==> config.mk <==
export PLATFORM = ihp-sg13g2
export DESIGN_NAME = avalon_flash_read_responder
export DESIGN_NICKNAME = d
export VERILOG_FILES = /design/src/rtl/avalon_flash_read_responder.sv
export SDC_FILE = /design/constraint.sdc
export NUM_CORES = 2
export LEC_CHECK = 0
export BUFFER_PORTS_ARGS = -buffer_cell sg13g2_buf_2
export CORE_MARGIN = 20
export CORE_UTILIZATION = 45
export CTS_BUF_LIST = sg13g2_buf_4 sg13g2_buf_8 sg13g2_buf_16
export CTS_CLUSTER_DIAMETER = 120
export DETAILED_ROUTE_END_ITERATION = 8
export GPL_ROUTABILITY_DRIVEN = 0
export PLACE_DENSITY = 0.73
export SYNTH_ARGS = -nofsm -noshare
export SYNTH_HDL_FRONTEND = slang
export SYNTH_SLANG_ARGS = --single-unit
==> constraint.sdc <==
create_clock -name clk -period 2.7 [get_ports clk]
set_clock_uncertainty 0.1 [all_clocks]
set_input_delay 0.54 -clock clk [delete_from_list [all_inputs] [get_ports clk]]
set_output_delay 0.54 -clock clk [all_outputs]
set_load 0.01 [all_outputs]
==> src/rtl/avalon_flash_read_responder.sv <==
// Avalon-MM byte read responder over a preloadable 2^ADDR_W x 8 memory, with wait states.
// Define RANDOM_WAIT_EN to draw each read's wait count from an LFSR instead of WAIT_CYCLES.
module avalon_flash_read_responder #(
   parameter int ADDR_W      = 8,
   parameter int WAIT_CYCLES = 3,
   parameter int CNT_W       = 16
) (
   input  logic              clk,
   input  logic              rst_n,
   input  logic [ADDR_W-1:0] address,
   input  logic              read,
   output logic              waitrequest,
   output logic [7:0]        readdata,
   input  logic              ld_we,
   input  logic [ADDR_W-1:0] ld_addr,
   input  logic [7:0]        ld_data,
   output logic              busy,
   output logic [CNT_W-1:0]  read_count
);

   typedef enum logic [1:0] {IDLE, WAIT, LOAD, RESP} state_t;

   state_t            state, state_nxt;
   logic [7:0]        wcnt, wcnt_nxt;
   logic [7:0]        accept_cnt;
   logic [ADDR_W-1:0] addr_r;
   logic [7:0]        mem [0:(1<<ADDR_W)-1];

`ifdef RANDOM_WAIT_EN
   localparam logic [8:0] WAIT_MOD = 9'(WAIT_CYCLES + 1);

   logic [7:0] lfsr;
   logic [8:0] lfsr_mod;

   // Fibonacci taps 8,6,5,4; free-running so back-to-back reads see different draws
   always_ff @(posedge clk) begin
      if (!rst_n) lfsr <= 8'hA5;
      else        lfsr <= {lfsr[6:0], lfsr[7] ^ lfsr[5] ^ lfsr[4] ^ lfsr[3]};
   end

   assign lfsr_mod   = {1'b0, lfsr} % WAIT_MOD;
   assign accept_cnt = lfsr_mod[7:0];
`else
   assign accept_cnt = 8'(WAIT_CYCLES);
`endif

   always_comb begin
      state_nxt = state;
      wcnt_nxt  = wcnt;
      case (state)
         IDLE: begin
            if (read) begin
               wcnt_nxt  = accept_cnt;
               state_nxt = (accept_cnt == 8'd0) ? LOAD : WAIT;
            end
         end
         WAIT: begin
            if (!read) begin
               state_nxt = IDLE;
            end else begin
               wcnt_nxt = wcnt - 8'd1;
               if (wcnt <= 8'd1) state_nxt = LOAD;
            end
         end
         LOAD:    state_nxt = read ? RESP : IDLE;
         RESP:    state_nxt = IDLE;
         default: state_nxt = IDLE;
      endcase
   end

   always_ff @(posedge clk) begin
      if (!rst_n) begin
         state      <= IDLE;
         wcnt       <= 8'd0;
         addr_r     <= '0;
         readdata   <= 8'h00;
         read_count <= '0;
      end else begin
         state <= state_nxt;
         wcnt  <= wcnt_nxt;
         if (state == IDLE && read) addr_r <= address;
         // Nonblocking read of mem gives read-before-write against a same-edge preload
         if (state == LOAD && read) readdata <= mem[addr_r];
         if (state == RESP) read_count <= read_count + CNT_W'(1);
      end
   end

   // Preload port: contents deliberately survive reset
   always_ff @(posedge clk) begin
      if (ld_we) mem[ld_addr] <= ld_data;
   end

   assign waitrequest = (state != RESP);
   assign busy        = (state != IDLE);

endmodule

==> impl_metrics.yaml <==
yosys:
  synth_cells: 6690
  yosysTopAreaCellShare_pct: 57.27
  synth_area_mm2: 0.1788
  synth_warnings: 1
  avgSynthCellArea_um2: 26.73
  yosysTopAreaCell: "dfrbpq_1"
  synth-seq-area-share_pct: 57.27
  synth-seq-cells: 2090
  synth.area.top_cells: "dfrbpq_1 57%, mux2_1 22%, mux4_1 11%"
  synth_cell_types: 34
floorplan:
  die_area_mm2: 0.4493
  pin_count: 54
  taps: 0
  die_x_um: 670.3
  core_mm2: 0.3952
  start_util_pct: 45.25
  die_h_um: 670.3
  placementRows: 166
global_route:
  grt_max_degree: 17
  grt_use_total_pct: 11.12
  grt-ovfl-total: 0
  grt_pass1_vias: 64650
  grt_pass1_wl_mm: 567.3
  antenna_found_initial: 6
critical_path:
  r2r_start: "addr_r[4]"
  endpoint_kind: "register"
  startpoint: "addr_r[4]"
  cpMaxStageDelayCell: "dfrbpq_1"
  crit_chain: "buf_1, buf_1, or2_1, nor2_1, nor4_1, o21ai_1, nand3_1, nand4_1, nand3b_1"
  startpoint_type: "register"
  cpPeakStageDelay_ps: 390
  r2r_setup_slack_ps: 160
  critPathKind: "reg2reg"
  critPathArrivalTime_ps: 2770
  cp_max_fo: 8
  worst_ep_required_time_ps: 2940
  path_common_cell: "buf_1"
worst_hold_path:
  hold_class: "in2reg"
  min_from: "rst_n"
timing:
  hold_viol: 0
  worstMarginPinSlew_ps: 857.8
  slew_headroom_pct: 65.79
  finalSetupTns_ps: 0
  whs_ps: 199.2
  min_period_ps: 2537
  clock.fmax_mhz: 394.1
  finalCritPeriodShare_pct: 93.97
  drv_fanout: 1
  fin_ws_ps: 162.7
  slew_violations: 0
  setup_violations: 0
  rsz0062_at_grt: "false"
clock_tree:
  clockBufferDepth: 4
  numCtsBuffers: 344
  clockRootBuffer: "buf_16"
  cts_tree: "done"
  clkTransAtPathRegs_ps: 30
  post-cts-setup-buffers: 0
  htree_levels: 6
  cts_sinks: 2090
  clock_latency_ps: 470
  hold_buffers: 0
route:
  wl_metal3_mm: 177.5
  drtPass1Iterations: 5
  vias: 60910
  wl_metal4_mm: 17.65
  drtAntennaViolNets: 0
  routed_wl_mm: 401.6
  first_iter_violations: 3859
  drc: 0
  metal2_length_mm: 205.2
  wl_per_cell_um: 42.22
  drt-vias-per-instance: 6.403
power_and_ir_drop:
  ir_worst_vdd_v: 0.007499
  p_per_area_mw_per_mm2: 369.6
  total_power_uw: 78690
  leakagePower_uw: 12.93
placed_design:
  portBuffers: 53
  dp_hpwl_mm: 301.8
  pre_cts_ws_ps: -64.25
flow_run:
  max_cap_viol_count: 0
layout:
  utilization_pct: 53.88
  n_fill_cell: 19460
  nNetsFinal: 9515
  drive_gt1_share_pct: 8.054
  synthToLayoutAreaGrowth_pct: 19.08
status:
  status: "complete, but fails checks"
  violations: "fanout limit"
## metal layers
layer / vias up / GRT usage, % / share of wire [%]
Metal5: - / 0.09507 / 0.33
Metal4: 55 / 0.7537 / 4.4
Metal3: 1497 / 17.99 / 44
Metal2: 29370 / 26.44 / 51
Metal1: 29990 / - / -
## flip-flops by register name, indices dropped and copies added (netlist names)
signal      cells
mem          2048
read_count     16
addr_r          8
readdata        8
wcnt            8
state           2
## worst paths after layout
| kind | cells after the start | end |
|---|---|---|
| max | 9 | readdata[2] |
| min | 2 | read_count[0] |
| max reg2reg | 9 | readdata[2] |
| min reg2reg | 1 | mem[21][6] |
## cells in the mapped netlist (all sizes together)
cell type	number
nand3	52
and3	4
xor2	5
nor2b	27
or4	2
nand3b	3
mux4	505
a221oi	36
or2	14
or3	1
a21oi	47
o21ai	120
a21o	8
a22oi	73
xnor2	15
and4	7
nor4	18
and2	56
mux2	2181
buf	818
nand2b	86
dfrbpq	2090
nand4	20
tiehi	1
nor3	27
nand2	173
nor2	284
inv	17
## report_power, final
part | internal, µW | switching, µW
Sequential | 43900 | 527
Clock | 19700 | 9870
Combinational | 2330 | 2290
## through the flow
step	instances	cell area [µm²]
finish	9513	212900
CTS	9511	212900
global placement	9141	196300
floorplan	8779	194000
detailed placement	9141	196300
global route	9511	212900
## worst max-delay path: cells and delay by family (launching register included)
family	cells	cell delay (ps)
compound gates	1	180
simple gates	6	1150
flops	1	390
buf+inv	2	590
## area by class of cell
cell class | count | area (µm²) | share of cell area [%]
Clock inverter | 4 | 30.84 | 0.01449
Antenna cell | 2 | 10.89 | 0.005113
Inverter | 17 | 92.53 | 0.04346
Tie cell | 2090 | 15170 | 7.124
Sequential cell | 2090 | 102400 | 48.09
Multi-Input combinational cell | 3764 | 68410 | 32.13
Timing Repair Buffer | 1180 | 10220 | 4.798
Clock buffer | 366 | 16600 | 7.797
## cell families (layout without fill, tap and decap cells)
| logic type | after synthesis | count (layout) | share of synthesized area (%) |
|---|---|---|---|
| mux | 2686 | 2686 | 32.90 |
| flops | 2090 | 2090 | 57.27 |
| buf+inv | 835 | 1567 | 4.476 |
| simple gates | 774 | 774 | 3.556 |
| compound gates | 284 | 284 | 1.639 |
| xor+xnor | 20 | 20 | 0.1624 |
| other cells | 1 | 2092 | 0.004059 |
## cells in the final DEF, fill, tap and decap left out, types with 73 or more instances in the layout
| cell | n |
|---|---|
| o21ai_1 | 120 |
| tiehi | 2090 |
| buf_2 | 297 |
| mux4_1 | 505 |
| dfrbpq_1 | 2089 |
| buf_16 | 368 |
| a22oi_1 | 73 |
| buf_1 | 787 |
| nand2_1 | 173 |
| nand2b_1 | 86 |
| mux2_1 | 2181 |
| nor2_1 | 284 |
## timing repair
| action | 4_1_cts | 5_1_grt |
|---|---|---|
| setup endpoints to repair | 0 | 2 |
| endpoints found under the hold margin | 0 | 0 |
| gates resized for setup | 0 | 3 |
Power figures use the tool's default switching activity.
